File: src/rtl/crc_arb_pkg.sv
// crc_arb_pkg: shared defaults, issue-stage state type and tag ID type for
// the CRC request arbiter.
package crc_arb_pkg;

    localparam int unsigned DEF_NUM_REQ       = 4;
    localparam int unsigned DEF_CRC_REQ_WIDTH = 36;
    localparam int unsigned DEF_CRC_RSP_WIDTH = 149;
    localparam int unsigned DEF_TAG_DEPTH     = 8;

    // One-entry issue register: holds nothing, or one granted request.
    typedef enum logic {
        ST_EMPTY = 1'b0,
        ST_FULL  = 1'b1
    } issue_state_e;

    // Width of a requester index; a single requester still needs one bit.
    function automatic int unsigned id_width(input int unsigned n);
        return (n > 1) ? $clog2(n) : 1;
    endfunction

    typedef logic [$clog2(DEF_NUM_REQ)-1:0] tag_id_t;

endpackage

File: src/rtl/crc_tag_fifo.sv
// crc_tag_fifo: synchronous FIFO of outstanding requester IDs with a
// registered occupancy count and full/empty flags. DEPTH is a power of two,
// so pointers wrap naturally.
module crc_tag_fifo #(
    parameter int unsigned DEPTH = 8,
    parameter int unsigned WIDTH = 2
) (
    input  logic                     clk,
    input  logic                     reset,
    input  logic                     push,
    input  logic [WIDTH-1:0]         push_data,
    input  logic                     pop,
    output logic [WIDTH-1:0]         head_data,
    output logic [$clog2(DEPTH):0]   count,
    output logic                     full,
    output logic                     empty
);

    localparam int unsigned PTR_W = $clog2(DEPTH);
    localparam logic [PTR_W:0] DEPTH_CNT = (PTR_W + 1)'(DEPTH);

    logic [WIDTH-1:0] mem_q [DEPTH];
    logic [PTR_W-1:0] wr_ptr_q, wr_ptr_d;
    logic [PTR_W-1:0] rd_ptr_q, rd_ptr_d;
    logic [PTR_W:0]   count_q, count_d;
    logic             do_push;
    logic             do_pop;

    assign empty     = (count_q == '0);
    assign full      = (count_q == DEPTH_CNT);
    assign count     = count_q;
    assign head_data = mem_q[rd_ptr_q];

    // A pop frees the head slot this cycle, so a push is accepted even when full.
    assign do_pop  = pop && !empty;
    assign do_push = push && (!full || do_pop);

    // Next pointer and count values.
    always_comb begin
        wr_ptr_d = wr_ptr_q;
        rd_ptr_d = rd_ptr_q;
        count_d  = count_q;
        if (do_push) begin
            wr_ptr_d = wr_ptr_q + 1'b1;
        end
        if (do_pop) begin
            rd_ptr_d = rd_ptr_q + 1'b1;
        end
        if (do_push && !do_pop) begin
            count_d = count_q + 1'b1;
        end else if (do_pop && !do_push) begin
            count_d = count_q - 1'b1;
        end
    end

    // Pointer and count registers.
    always_ff @(posedge clk) begin
        if (reset) begin
            wr_ptr_q <= '0;
            rd_ptr_q <= '0;
            count_q  <= '0;
        end else begin
            wr_ptr_q <= wr_ptr_d;
            rd_ptr_q <= rd_ptr_d;
            count_q  <= count_d;
        end
    end

    // Tag storage; contents need no reset since count gates visibility.
    always_ff @(posedge clk) begin
        if (do_push) begin
            mem_q[wr_ptr_q] <= push_data;
        end
    end

endmodule

File: src/rtl/crc_req_arb.sv
// crc_req_arb: round-robin arbiter sharing one CRC engine among NUM_REQ
// requesters. A one-entry issue register feeds the engine; granted IDs are
// queued in crc_tag_fifo so in-order engine responses route back to the
// originating requester. Define CRC_ARB_ERR_IRQ_EN to raise a sticky o_int on
// responses that arrive with no request outstanding.
module crc_req_arb
    import crc_arb_pkg::*;
#(
    parameter int unsigned NUM_REQ       = DEF_NUM_REQ,
    parameter int unsigned CRC_REQ_WIDTH = DEF_CRC_REQ_WIDTH,
    parameter int unsigned CRC_RSP_WIDTH = DEF_CRC_RSP_WIDTH,
    parameter int unsigned TAG_DEPTH     = DEF_TAG_DEPTH
) (
    input  logic                              i_clk,
    input  logic                              i_reset,
    input  logic [NUM_REQ-1:0]                i_req_valid,
    input  logic [NUM_REQ*CRC_REQ_WIDTH-1:0]  i_req_data,
    output logic [NUM_REQ-1:0]                o_req_ready,
    output logic                              o_crc_req_valid,
    output logic [CRC_REQ_WIDTH-1:0]          o_crc_req_data,
    input  logic                              i_crc_req_ready,
    input  logic                              i_crc_done_valid,
    input  logic [CRC_RSP_WIDTH-1:0]          i_crc_done_data,
    output logic                              o_crc_done_ready,
    output logic [NUM_REQ-1:0]                o_rsp_valid,
    output logic [CRC_RSP_WIDTH-1:0]          o_rsp_data,
    input  logic [NUM_REQ-1:0]                i_rsp_ready,
    input  logic                              i_int_clr,
    output logic                              o_int
);

    localparam int unsigned ID_W  = id_width(NUM_REQ);
    localparam int unsigned CNT_W = $clog2(TAG_DEPTH) + 1;

    issue_state_e             state_q, state_d;
    logic [CRC_REQ_WIDTH-1:0] data_q, data_d;
    logic [ID_W-1:0]          grant_q, grant_d;
    logic [ID_W-1:0]          last_grant_q, last_grant_d;

    logic [ID_W-1:0]          pick;
    logic [ID_W-1:0]          rr_idx;
    logic                     any_valid;
    logic [CNT_W-1:0]         outstanding;
    logic                     credit_ok;
    logic                     crc_hs;
    logic                     req_hs;
    logic                     orphan;

    logic                     fifo_push;
    logic                     fifo_pop;
    logic [ID_W-1:0]          fifo_head;
    logic [CNT_W-1:0]         fifo_count;
    logic                     fifo_full_unused;
    logic                     fifo_empty;

    // Round-robin search starting one past the last granted requester.
    always_comb begin
        pick      = last_grant_q;
        rr_idx    = '0;
        any_valid = 1'b0;
        for (int unsigned i = 1; i <= NUM_REQ; i++) begin
            rr_idx = ID_W'((32'(last_grant_q) + i) % NUM_REQ);
            if (!any_valid && i_req_valid[rr_idx]) begin
                any_valid = 1'b1;
                pick      = rr_idx;
            end
        end
    end

    // The request held in the issue register counts against tag capacity.
    assign outstanding = fifo_count + {{(CNT_W-1){1'b0}}, (state_q == ST_FULL)};
    assign credit_ok   = (outstanding < CNT_W'(TAG_DEPTH));
    assign crc_hs      = (state_q == ST_FULL) && i_crc_req_ready;
    assign req_hs      = !i_reset && any_valid && credit_ok &&
                         ((state_q == ST_EMPTY) || crc_hs);

    // Issue-stage next state: drain on engine handshake, reload on grant.
    always_comb begin
        state_d      = state_q;
        data_d       = data_q;
        grant_d      = grant_q;
        last_grant_d = last_grant_q;
        o_req_ready  = '0;
        if (crc_hs) begin
            state_d = ST_EMPTY;
        end
        if (req_hs) begin
            o_req_ready[pick] = 1'b1;
            state_d           = ST_FULL;
            data_d            = i_req_data[32'(pick)*CRC_REQ_WIDTH +: CRC_REQ_WIDTH];
            grant_d           = pick;
            last_grant_d      = pick;
        end
    end

    // Issue-stage control registers.
    always_ff @(posedge i_clk) begin
        if (i_reset) begin
            state_q      <= ST_EMPTY;
            grant_q      <= '0;
            last_grant_q <= ID_W'(NUM_REQ - 1);
        end else begin
            state_q      <= state_d;
            grant_q      <= grant_d;
            last_grant_q <= last_grant_d;
        end
    end

    // Payload register; only observed while FULL.
    always_ff @(posedge i_clk) begin
        data_q <= data_d;
    end

    assign o_crc_req_valid = (state_q == ST_FULL);
    assign o_crc_req_data  = data_q;

    assign fifo_push = crc_hs;
    assign fifo_pop  = !fifo_empty && i_crc_done_valid && i_rsp_ready[fifo_head];

    crc_tag_fifo #(
        .DEPTH (TAG_DEPTH),
        .WIDTH (ID_W)
    ) u_tag_fifo (
        .clk       (i_clk),
        .reset     (i_reset),
        .push      (fifo_push),
        .push_data (grant_q),
        .pop       (fifo_pop),
        .head_data (fifo_head),
        .count     (fifo_count),
        .full      (fifo_full_unused),
        .empty     (fifo_empty)
    );

    // Route engine responses to the oldest outstanding requester; drop orphans.
    always_comb begin
        o_rsp_valid      = '0;
        o_crc_done_ready = 1'b1;
        if (!fifo_empty) begin
            o_rsp_valid[fifo_head] = i_crc_done_valid && !i_reset;
            o_crc_done_ready       = i_rsp_ready[fifo_head];
        end
    end

    assign o_rsp_data = i_crc_done_data;
    assign orphan     = fifo_empty && i_crc_done_valid;

`ifdef CRC_ARB_ERR_IRQ_EN
    logic int_q, int_d;

    // Sticky orphan flag; a new orphan beats a simultaneous clear.
    always_comb begin
        int_d = int_q;
        if (orphan) begin
            int_d = 1'b1;
        end else if (i_int_clr) begin
            int_d = 1'b0;
        end
    end

    // Interrupt register.
    always_ff @(posedge i_clk) begin
        if (i_reset) begin
            int_q <= 1'b0;
        end else begin
            int_q <= int_d;
        end
    end

    assign o_int = int_q;
`else
    logic unused_irq_inputs;
    assign unused_irq_inputs = i_int_clr ^ orphan;
    assign o_int             = 1'b0;
`endif

endmodule

File: config.mk
export PLATFORM = asap7
export DESIGN_NAME = crc_req_arb
export DESIGN_NICKNAME = d
export VERILOG_FILES = /design/src/rtl/crc_arb_pkg.sv /design/src/rtl/crc_tag_fifo.sv /design/src/rtl/crc_req_arb.sv
export SDC_FILE = /design/constraint.sdc
export NUM_CORES = 1
export LEC_CHECK = 0
export BUFFER_PORTS_ARGS = -buffer_cell BUFx2_ASAP7_75t_R
export CORE_UTILIZATION = 40
export CORNER = TC
export CTS_CLUSTER_DIAMETER = 25
export DETAILED_ROUTE_END_ITERATION = 16
export GPL_TIMING_DRIVEN = 0
export PLACE_DENSITY = 0.79
export SLEW_MARGIN = 0
export SYNTH_ARGS = -nofsm -noshare
export SYNTH_HDL_FRONTEND = slang
export SYNTH_HIERARCHICAL = 1
export SYNTH_MINIMUM_KEEP_SIZE = 0
export SYNTH_SLANG_ARGS = --single-unit
File: constraint.sdc
# times in ps, capacitances in fF
create_clock -name i_clk -period 485 [get_ports i_clk]
set_clock_uncertainty 5 [all_clocks]
set_input_delay 24.25 -clock i_clk [delete_from_list [all_inputs] [get_ports i_clk]]
set_output_delay 24.25 -clock i_clk [all_outputs]
set_load 0.5 [all_outputs]
==> flow_metrics.env, run 1 <==
export IMPL_run_status="completed"
export IMPL_cts_buffers=9
export IMPL_power_static_leakage_nw=111
export IMPL_drc_errors=0
export IMPL_fp_dieH_um=17.2
export IMPL_dr_first_iter_drc_count=244
export IMPL_startpoint_type="flop"
export IMPL_max_cap_viol_count=0
export IMPL_diodes=0
export IMPL_die_width_um=17.2
export IMPL_cts_num_sinks=70
export IMPL_drive_gt1_frac=0.686
export IMPL_netlist_area_um2=92.5
export IMPL_clk_latency_ps=64
export IMPL_ios=502
export IMPL_number_of_port_buffers=350
export IMPL_hpwl_um=2500
export IMPL_fin_area_um2=128
export IMPL_post_syn_area_per_cell_um2=0.112
export IMPL_drtAntennaViolNets=0
export IMPL_gate_count_after_technology_mapping=824
export IMPL_die_area_um2=296
export IMPL_detail_route_vias_per_cell=6.82
export IMPL_timing_max_slew_rel_slack=0.751
export IMPL_whs_ps=2.01
export IMPL_grt_pass1_wl_um=4400
export IMPL_powerDensity_mw_per_mm2=6200
export IMPL_min_path_cells=3
export IMPL_synthesis_nets=1131
export IMPL_final_hold_violating_endpoints=0
export IMPL_tritoncts="done"
export IMPL_final_max_slew_viol_count=0
export IMPL_setup_violations_final=0
export IMPL_layout_worst_path_cycle_share=0.985
export IMPL_drt_pre_antenna_iters=4
export IMPL_worst_endpoint_required_ps=540
export IMPL_detail_route_wl_per_cell_um=2.20
export IMPL_grt_pass1_vias=8868
export IMPL_criticalPathCategory="flop to flop"
export IMPL_nNetsFinal=1547
export IMPL_via_count=9245
export IMPL_global_route_usage_total=0.115
export IMPL_placed_instance_count=1286
export IMPL_crit_fanout=7
export IMPL_core_rowCount=56
export IMPL_detailed_place_area_um2=122
export IMPL_place_congestion=0.587
export IMPL_achievable_frequency_ghz=2.09
export IMPL_grt_start_max_net_pins=12
export IMPL_wl_um=2980
export IMPL_filler_cells=1219
export IMPL_core_area_um2=229
export IMPL_floorplan_initialDensity=0.403
export IMPL_areaGrowthSynthToFinish_pct=38.6
export IMPL_endpoint_kind="flop"
export IMPL_path_clk_slew_ps=23
export IMPL_logic_depth_of_the_worst_register_to_register_path=18
export IMPL_cts_htree_levels=3
export IMPL_grt_setup_unrepaired="true"
export IMPL_critPathArrivalTime_ps=533
export IMPL_worst_pin_slew_ps=79.8
export IMPL_number_of_buffers_on_the_longest_clock_path=2
export IMPL_clockRootBuffer="BUFx4"
export IMPL_final_instance_count_excl_fill=1356
export IMPL_vdd_ir_drop_worst_v=0.00287
export IMPL_timing_final_crit_period_ps=478
export IMPL_synth_warning_count=33
export IMPL_min_delay_path_class="input port to flop"
export IMPL_sum_of_overflow_across_all_layers_after_global_routing=0
## repair_timing
action	in CTS	in global routing
gates resized for setup	2	4
endpoints found under the hold margin	30	15
hold buffers	30	15
cloned	0	1
setup buffers	7	2
pin swaps	2	6
setup endpoints to repair	1	1
## cells in the final DEF (no fill, tap or decap), types with 3 or more instances in the layout
cell,n
AO31x2,16
BUFx3,22
AO211x2,20
BUFx10,4
AND2x2,81
AO21x1,44
AOI21x1,5
OA211x2,71
BUFx4,10
INVx1,74
AND3x1,42
NAND3x1,3
DFFHQNx1,70
OAI21x1,4
OR2x2,5
BUFx2,588
OR3x1,8
NAND2x1,22
OA21x2,13
OR4x1,6
AND5x1,3
INVx2,3
BUFx6f,5
AO221x1,52
NOR2x1,42
AND4x1,11
## report_power, final
part | internal, mW | switching (mW)
logic | 0.221 | 0.167
clock network | 0.0901 | 0.0617
registers | 0.226 | 0.0283
## flip-flops by register name, indices dropped and copies added, names as in the netlist, named ones only
signal and count:
last_grant_q 2, u_tag_fifo/wr_ptr_q 3, o_crc_req_valid 1, u_tag_fifo/mem_q 16, u_tag_fifo/count 4, grant_q 2
o_crc_req_data 36, u_tag_fifo/rd_ptr_q 3
## layout make-up
| cell class | instances | area, um^2 | share of cell area |
|---|---|---|---|
| tie cells | 1 | 0.0437 | 0.000341 |
| inverters | 78 | 3.50 | 0.0273 |
| well taps | 112 | 3.27 | 0.0255 |
| multi-input cells | 464 | 52.9 | 0.413 |
| clock buffers | 15 | 2.25 | 0.0175 |
| plain buffers | 211 | 16.1 | 0.126 |
| repair buffers | 405 | 29.7 | 0.232 |
| flip-flops and latches | 70 | 20.4 | 0.159 |
## worst max-delay path, cell delays in order (launching register included)
cell and delay [ps]:
DFFHQNx1 55, BUFx6f 25, BUFx12f 20, OA211x2 30, OR3x1 30, OA21x2 23, AND2x2 22, AO21x1 21
OR2x2 22, OA21x2 18, AND2x4 22, INVx4 8, OR2x6 21, NAND2x2 9, FAx1 31, INVx1 15
OR4x1 40, AND5x1 26, AO21x2 25
## stage by stage
stage               TNS [ps]  utilization  power, mW  setup slack, ps
finish                     0        0.559      0.794             7.12
global route           -9.00        0.559      0.821            -9.00
CTS                        0        0.552      0.788            0.495
detailed placement     -18.5        0.530      0.629            -18.5
global placement       -18.0        0.530      0.626            -18.0
floorplan                  0            -      0.521             2.74
## path summary, 6_finish.rpt
kind	startpoint	end	slack, ps
setup / recovery	flop	u_tag_fifo/count[2]	7
hold / removal	i_reset	last_grant_q[0]	2
setup reg to reg	flop	u_tag_fifo/count[2]	7
hold reg to reg	u_tag_fifo/mem_q[1][0]	u_tag_fifo/mem_q[1][0]	60
## per-layer routing
layer | GRT usage | wire length, um
M2 | 0.243 | 1020
M3 | 0.205 | 1260
M4 | 0.0561 | 410
M5 | 0.0667 | 285
M6 | 0 | 0
M7 | 0 | 0
No activity file was read; power rests on OpenSTA's default activity.
==> run 2: changes to the inputs <==
CORE_ASPECT_RATIO = 1.5   (was default)
==> run 2 against run 1 <==
Against the previous run:
- largest cell class unchanged
- critical path depth unchanged
- critical endpoint unchanged
- cell count increased by 0.96%
- worst hold slack improved by 0.47 ps
- utilization increased by 0.17 points
- register-to-register slack about the same
- highest routed layer unchanged
- global-route usage about the same
- sequential share of layout area increased by 0.12 points
- wire length increased by 0.77%
==> flow_metrics.env, run 2 (same netlist as run 1, synthesis figures left out) <==
export IMPL_run_status="completed"
export IMPL_min_delay_path_class="input port to flop"
export IMPL_diodes=0
export IMPL_floorplan_initialDensity=0.408
export IMPL_cts_htree_levels=3
export IMPL_route_m3_wl_um=1440
export IMPL_cts_num_sinks=70
export IMPL_setup_worst_path_end="u_tag_fifo/count[2]"
export IMPL_regToRegEndpoint="u_tag_fifo/count[2]"
export IMPL_dr_first_iter_drc_count=204
export IMPL_global_route_usage_total=0.115
export IMPL_hpwl_um=2580
export IMPL_path_clk_slew_ps=21
export IMPL_detail_route_wl_per_cell_um=2.19
export IMPL_power_static_leakage_nw=109
export IMPL_fp_dieH_um=20.6
export IMPL_critPathArrivalTime_ps=531
export IMPL_setup_reg_to_reg_worst_slack_ps=7
export IMPL_cts_buffers=9
export IMPL_timing_final_crit_period_ps=478
export IMPL_endpoint_kind="flop"
export IMPL_achievable_frequency_ghz=2.09
export IMPL_place_congestion=0.577
export IMPL_startpoint_type="flop"
export IMPL_grt_pass1_wl_um=4380
export IMPL_layout_worst_path_cycle_share=0.986
export IMPL_grt_setup_unrepaired="true"
export IMPL_final_hold_violating_endpoints=0
export IMPL_core_area_um2=227
export IMPL_criticalPathCategory="flop to flop"
export IMPL_totalPowerFinal_mw=0.743
export IMPL_drive_gt1_frac=0.684
export IMPL_via_count=9068
export IMPL_drc_errors=0
export IMPL_ios=502
export IMPL_fin_ws_ps=6.89
export IMPL_sum_of_overflow_across_all_layers_after_global_routing=0
export IMPL_worst_endpoint_required_ps=538
export IMPL_number_of_port_buffers=350
export IMPL_route_top_layer_used="M5"
export IMPL_logic_depth_of_the_worst_register_to_register_path=18
export IMPL_grt_pass1_vias=8925
export IMPL_whs_ps=2.48
export IMPL_tritoncts="done"
export IMPL_final_cell_mix="582 x BUFx2, 81 x AND2x2, 73 x INVx1"
export IMPL_clk_latency_ps=62
export IMPL_final_setup_tns_ps=0
export IMPL_vdd_ir_drop_worst_v=0.00156
export IMPL_drtAntennaViolNets=0
export IMPL_drt_pre_antenna_iters=4
export IMPL_die_area_um2=297
export IMPL_largest_register_ffs=36
export IMPL_number_of_buffers_on_the_longest_clock_path=2
export IMPL_nNetsFinal=1537
export IMPL_final_max_slew_viol_count=0
export IMPL_areaGrowthSynthToFinish_pct=37.5
export IMPL_wl_um=3000
export IMPL_route_layer_m2_wl_um=894
export IMPL_core_rowCount=68
export IMPL_crit_fanout=8
export IMPL_setup_violations_final=0
export IMPL_clockRootBuffer="BUFx4"
export IMPL_powerDensity_mw_per_mm2=5840
export IMPL_timing_max_slew_rel_slack=0.781
export IMPL_final_common_cell="BUFx2"
export IMPL_die_width_um=14.4
export IMPL_worst_pin_slew_ps=70.1
export IMPL_pre_cts_ws_ps=-30.4
export IMPL_detail_route_vias_per_cell=6.62
export IMPL_routed_wl_m4_um=376
export IMPL_grt_start_max_net_pins=11
export IMPL_max_cap_viol_count=0
## run 2: metal layers
layer	vias up	global-route usage
M1	3544	-
M2	4416	0.195
M3	812	0.244
M4	296	0.0544
M5	0	0.0672
M6	0	0
M7	-	0
## run 2: worst min-delay path by stage
stage	startpoint	to	slack, ps	cells after the start
floorplan	i_reset	grant_q[1]	14	1
global placement	i_reset	grant_q[1]	48	2
detailed placement	i_reset	grant_q[1]	49	2
CTS	i_req_data[45]	o_crc_req_data[9]	0.02	3
global route	i_req_data[113]	o_crc_req_data[5]	0.2	3
finish	i_req_data[63]	o_crc_req_data[27]	2	3
## run 2: area by class of cell
class	count	area [um^2]
fill	1250	99.8
multi-input combinational	464	52.9
timing repair buffer	395	28.9
sequential	70	20.4
buffer	211	16.1
tap	136	3.97
inverter	78	3.51
clock buffer	13	1.30
clock inverter	1	0.0729
tie	1	0.0437
## run 2: per-stage QoR
stage,instance area [um^2],util,std cells
6_report,127,0.561,1369
5_1_grt,127,0.561,1369
4_1_cts,125,0.552,1341
3_5_place_dp,122,0.538,1310
3_3_place_gp,122,0.538,1310
2_1_floorplan,92.7,-,824
## run 2: critical path, stage by stage, from the launching register on
cell and delay, ps:
DFFHQNx1 54, BUFx6f 25, BUFx12f 20, OA211x2 30, OR3x1 30, OA21x2 23, AND2x2 22, AO21x1 22
OR2x2 23, OA21x2 19, AND2x4 23, INVx4 8, OR2x6 21, NAND2x2 9, FAx1 31, INVx1 15
OR4x1 41, AND5x1 25, AO21x2 25
## run 2: what timing repair did
action / CTS / global route
endpoints found under the setup margin: 1 / 1
setup buffers: 6 / 1
hold endpoints to repair: 13 / 22
hold buffers: 11 / 27
gates resized for setup: 7 / 0
pin swaps: 5 / 2
## run 2: power breakdown
part	switching, mW	internal (mW)	leakage, nW
clock	0.0566	0.0457	1.56
combinational	0.168	0.219	91.5
sequential	0.0281	0.226	15.8
total	0.252	0.491	109
==> run 3: changes to the inputs <==
REMOVE_ABC_BUFFERS = 1   (was default)
SLEW_MARGIN = 10   (was 0)
==> run 3 against run 2 <==
Against the previous run:
- the flow now finishes with violations (negative setup slack)
- design area down 17%
- clock-buffer cell count down 1
- utilization down 9.7 points
- critical path depth down 1
- setup slack worse by 14 ps
- register-to-register slack worse by 14 ps
- total power down 0.41%
- first-iteration DRC count up 60%
- via count down 11%
- critical path type unchanged
==> flow_metrics.env, run 3 (same netlist as run 1, synthesis figures left out) <==
export IMPL_final_common_cell="BUFx2"
export IMPL_fp_dieH_um=20.6
export IMPL_timing_max_slew_rel_slack=0.464
export IMPL_final_hold_violating_endpoints=0
export IMPL_crit_fanout=7
export IMPL_global_route_usage_total=0.205
export IMPL_dr_first_iter_drc_count=327
export IMPL_tritoncts="done"
export IMPL_routed_wl_m4_um=1290
export IMPL_floorplan_initialDensity=0.408
export IMPL_placed_instance_count=962
export IMPL_wl_um=5230
export IMPL_part_of_the_total_power_dissipated_in_combinational_logic=0.460
export IMPL_clockPowerShare=0.196
export IMPL_critPathArrivalTime_ps=553
export IMPL_grt_pass1_wl_um=6510
export IMPL_achievable_frequency_ghz=2.03
export IMPL_max_cap_viol_count=0
export IMPL_grt_setup_unrepaired="true"
export IMPL_fin_ws_ps=-7.06
export IMPL_final_core_util=0.463
export IMPL_worst_endpoint_required_ps=546
export IMPL_detail_route_wl_per_cell_um=5.01
export IMPL_crit_path_max_incr_delay_ps=65
export IMPL_route_layer_m2_wl_um=788
export IMPL_timing_critical_path_slowest_stage_cell="DFFHQNx2"
export IMPL_areaGrowthSynthToFinish_pct=13.7
export IMPL_switching_power_mw=0.259
export IMPL_path_clk_slew_ps=28
export IMPL_nNetsFinal=1211
export IMPL_drt_pre_antenna_iters=4
export IMPL_die_width_um=14.4
export IMPL_layout_worst_path_cycle_share=1.01
export IMPL_final_max_slew_viol_count=0
export IMPL_diodes=0
export IMPL_min_delay_path_class="input port to flop"
export IMPL_vdd_ir_drop_worst_v=0.00173
export IMPL_worst_pin_slew_ps=172
export IMPL_final_instance_count_excl_fill=1045
export IMPL_core_rowCount=68
export IMPL_startpoint_type="flop"
export IMPL_powerDensity_mw_per_mm2=7040
export IMPL_p_int_mw=0.481
export IMPL_number_of_buffers_on_the_longest_clock_path=2
export IMPL_power_share_switching=0.350
export IMPL_setup_violations_final=1
export IMPL_largest_register_ffs=36
export IMPL_die_area_um2=297
export IMPL_grt_start_max_net_pins=44
export IMPL_violations="negative setup slack"
export IMPL_ios=502
export IMPL_run_status="finished, violations left"
export IMPL_endpoint_kind="flop"
export IMPL_clockRootBuffer="BUFx4"
export IMPL_drtAntennaViolNets=0
export IMPL_sum_of_overflow_across_all_layers_after_global_routing=0
export IMPL_place_congestion=0.765
export IMPL_final_cell_mix="257 x BUFx2, 81 x AND2x2, 74 x INVx1, 74 x OA211x2, 68 x DFFHQNx1"
export IMPL_cts_buffers=9
export IMPL_drive_gt1_frac=0.573
export IMPL_crit_chain="BUFx6f, NAND2x1, OA211x2, OR3x1, OA21x2, INVx1, AO21x1, OR2x2, OA21x2, AND2x4, OA31x2, NAND2x2, FAx1, INVx1, OR4x1, AND5x1, AO21x2"
export IMPL_seq_power_share=0.344
export IMPL_timing_final_crit_period_ps=492
export IMPL_cts_htree_levels=3
export IMPL_hpwl_um=4530
export IMPL_via_count=8074
export IMPL_drc_errors=0
export IMPL_cts_num_sinks=70
export IMPL_clk_latency_ps=67
export IMPL_number_of_port_buffers=201
export IMPL_route_m3_wl_um=1120
export IMPL_power_static_leakage_nw=88.4
export IMPL_grt_pass1_vias=7176
export IMPL_detail_route_vias_per_cell=7.73
export IMPL_core_area_um2=227
export IMPL_criticalPathCategory="flop to flop"
==> run 3: power groups by stage <==
stage	sequential, mW	clock (mW)	combinational (mW)
after floorplan	0.260	0	0.219
after global placement	0.263	0	0.296
after detailed placement	0.264	0	0.307
after CTS	0.254	0.145	0.337
after global routing	0.257	0.150	0.353
final	0.255	0.145	0.341
==> run 3: area by class of cell <==
| cell class | instances | area, um^2 |
|---|---|---|
| clock buffers | 12 | 1.68 |
| clock inverters | 4 | 0.408 |
| fillers | 1118 | 122 |
| inverters | 78 | 3.51 |
| multi-input cells | 467 | 53.3 |
| flip-flops and latches | 70 | 20.4 |
| well taps | 136 | 3.97 |
| tie cells | 1 | 0.0437 |
| repair buffers | 277 | 21.8 |
==> run 3: repair_timing <==
action                     in CTS  in global routing
pin swaps                       7                  1
gates cloned                    3                  1
setup buffers                   7                  0
setup endpoints to repair      53                 11
hold endpoints to repair       41                  1
hold buffers                   55                  1
resized for setup              10                  2
==> run 3: worst max-delay path: cells and delay by family (launching register included) <==
| family | cells | cell delay [ps] |
|---|---|---|
| DFF | 1 | 65 |
| buffers and inverters | 3 | 57 |
| and+or+nand+nor | 7 | 162 |
| AOI/OAI and AO/OA | 6 | 165 |
| adders and majority gates | 1 | 31 |
==> run 3: metrics by stage <==
stage	worst slack, ps	cell area [um^2]	setup TNS [ps]	total power, mW	hold slack [ps]
finish	-7.06	105	-7.06	0.740	5.27
global placement	-156	95.3	-5865	0.560	43.6
detailed placement	-86.8	97.6	-2074	0.571	43.6
global route	-15.0	105	-15.0	0.760	3.26
floorplan	-43.3	76.7	-194	0.479	14.0
CTS	-1.07	105	-1.07	0.736	0.411
==> run 3: final timing paths <==
check / startpoint / to / slack (ps) / depth (start not counted)
setup / recovery: flop / u_tag_fifo/count[2] / -7 / 17
hold / removal: i_reset / grant_q[1] / 5 / 4
setup reg to reg: flop / u_tag_fifo/count[2] / -7 / 17
hold reg to reg: u_tag_fifo/mem_q[3][0] / u_tag_fifo/mem_q[3][0] / 61 / 2
==> run 3: layer usage <==
layer / share of wire / up-vias / track usage
M7: 0.019 / - / 0.0299
M6: 0.024 / 32 / 0.0494
M5: 0.34 / 80 / 0.430
M4: 0.25 / 440 / 0.257
M3: 0.21 / 730 / 0.184
M2: 0.15 / 3889 / 0.181
M1: - / 2903 / -
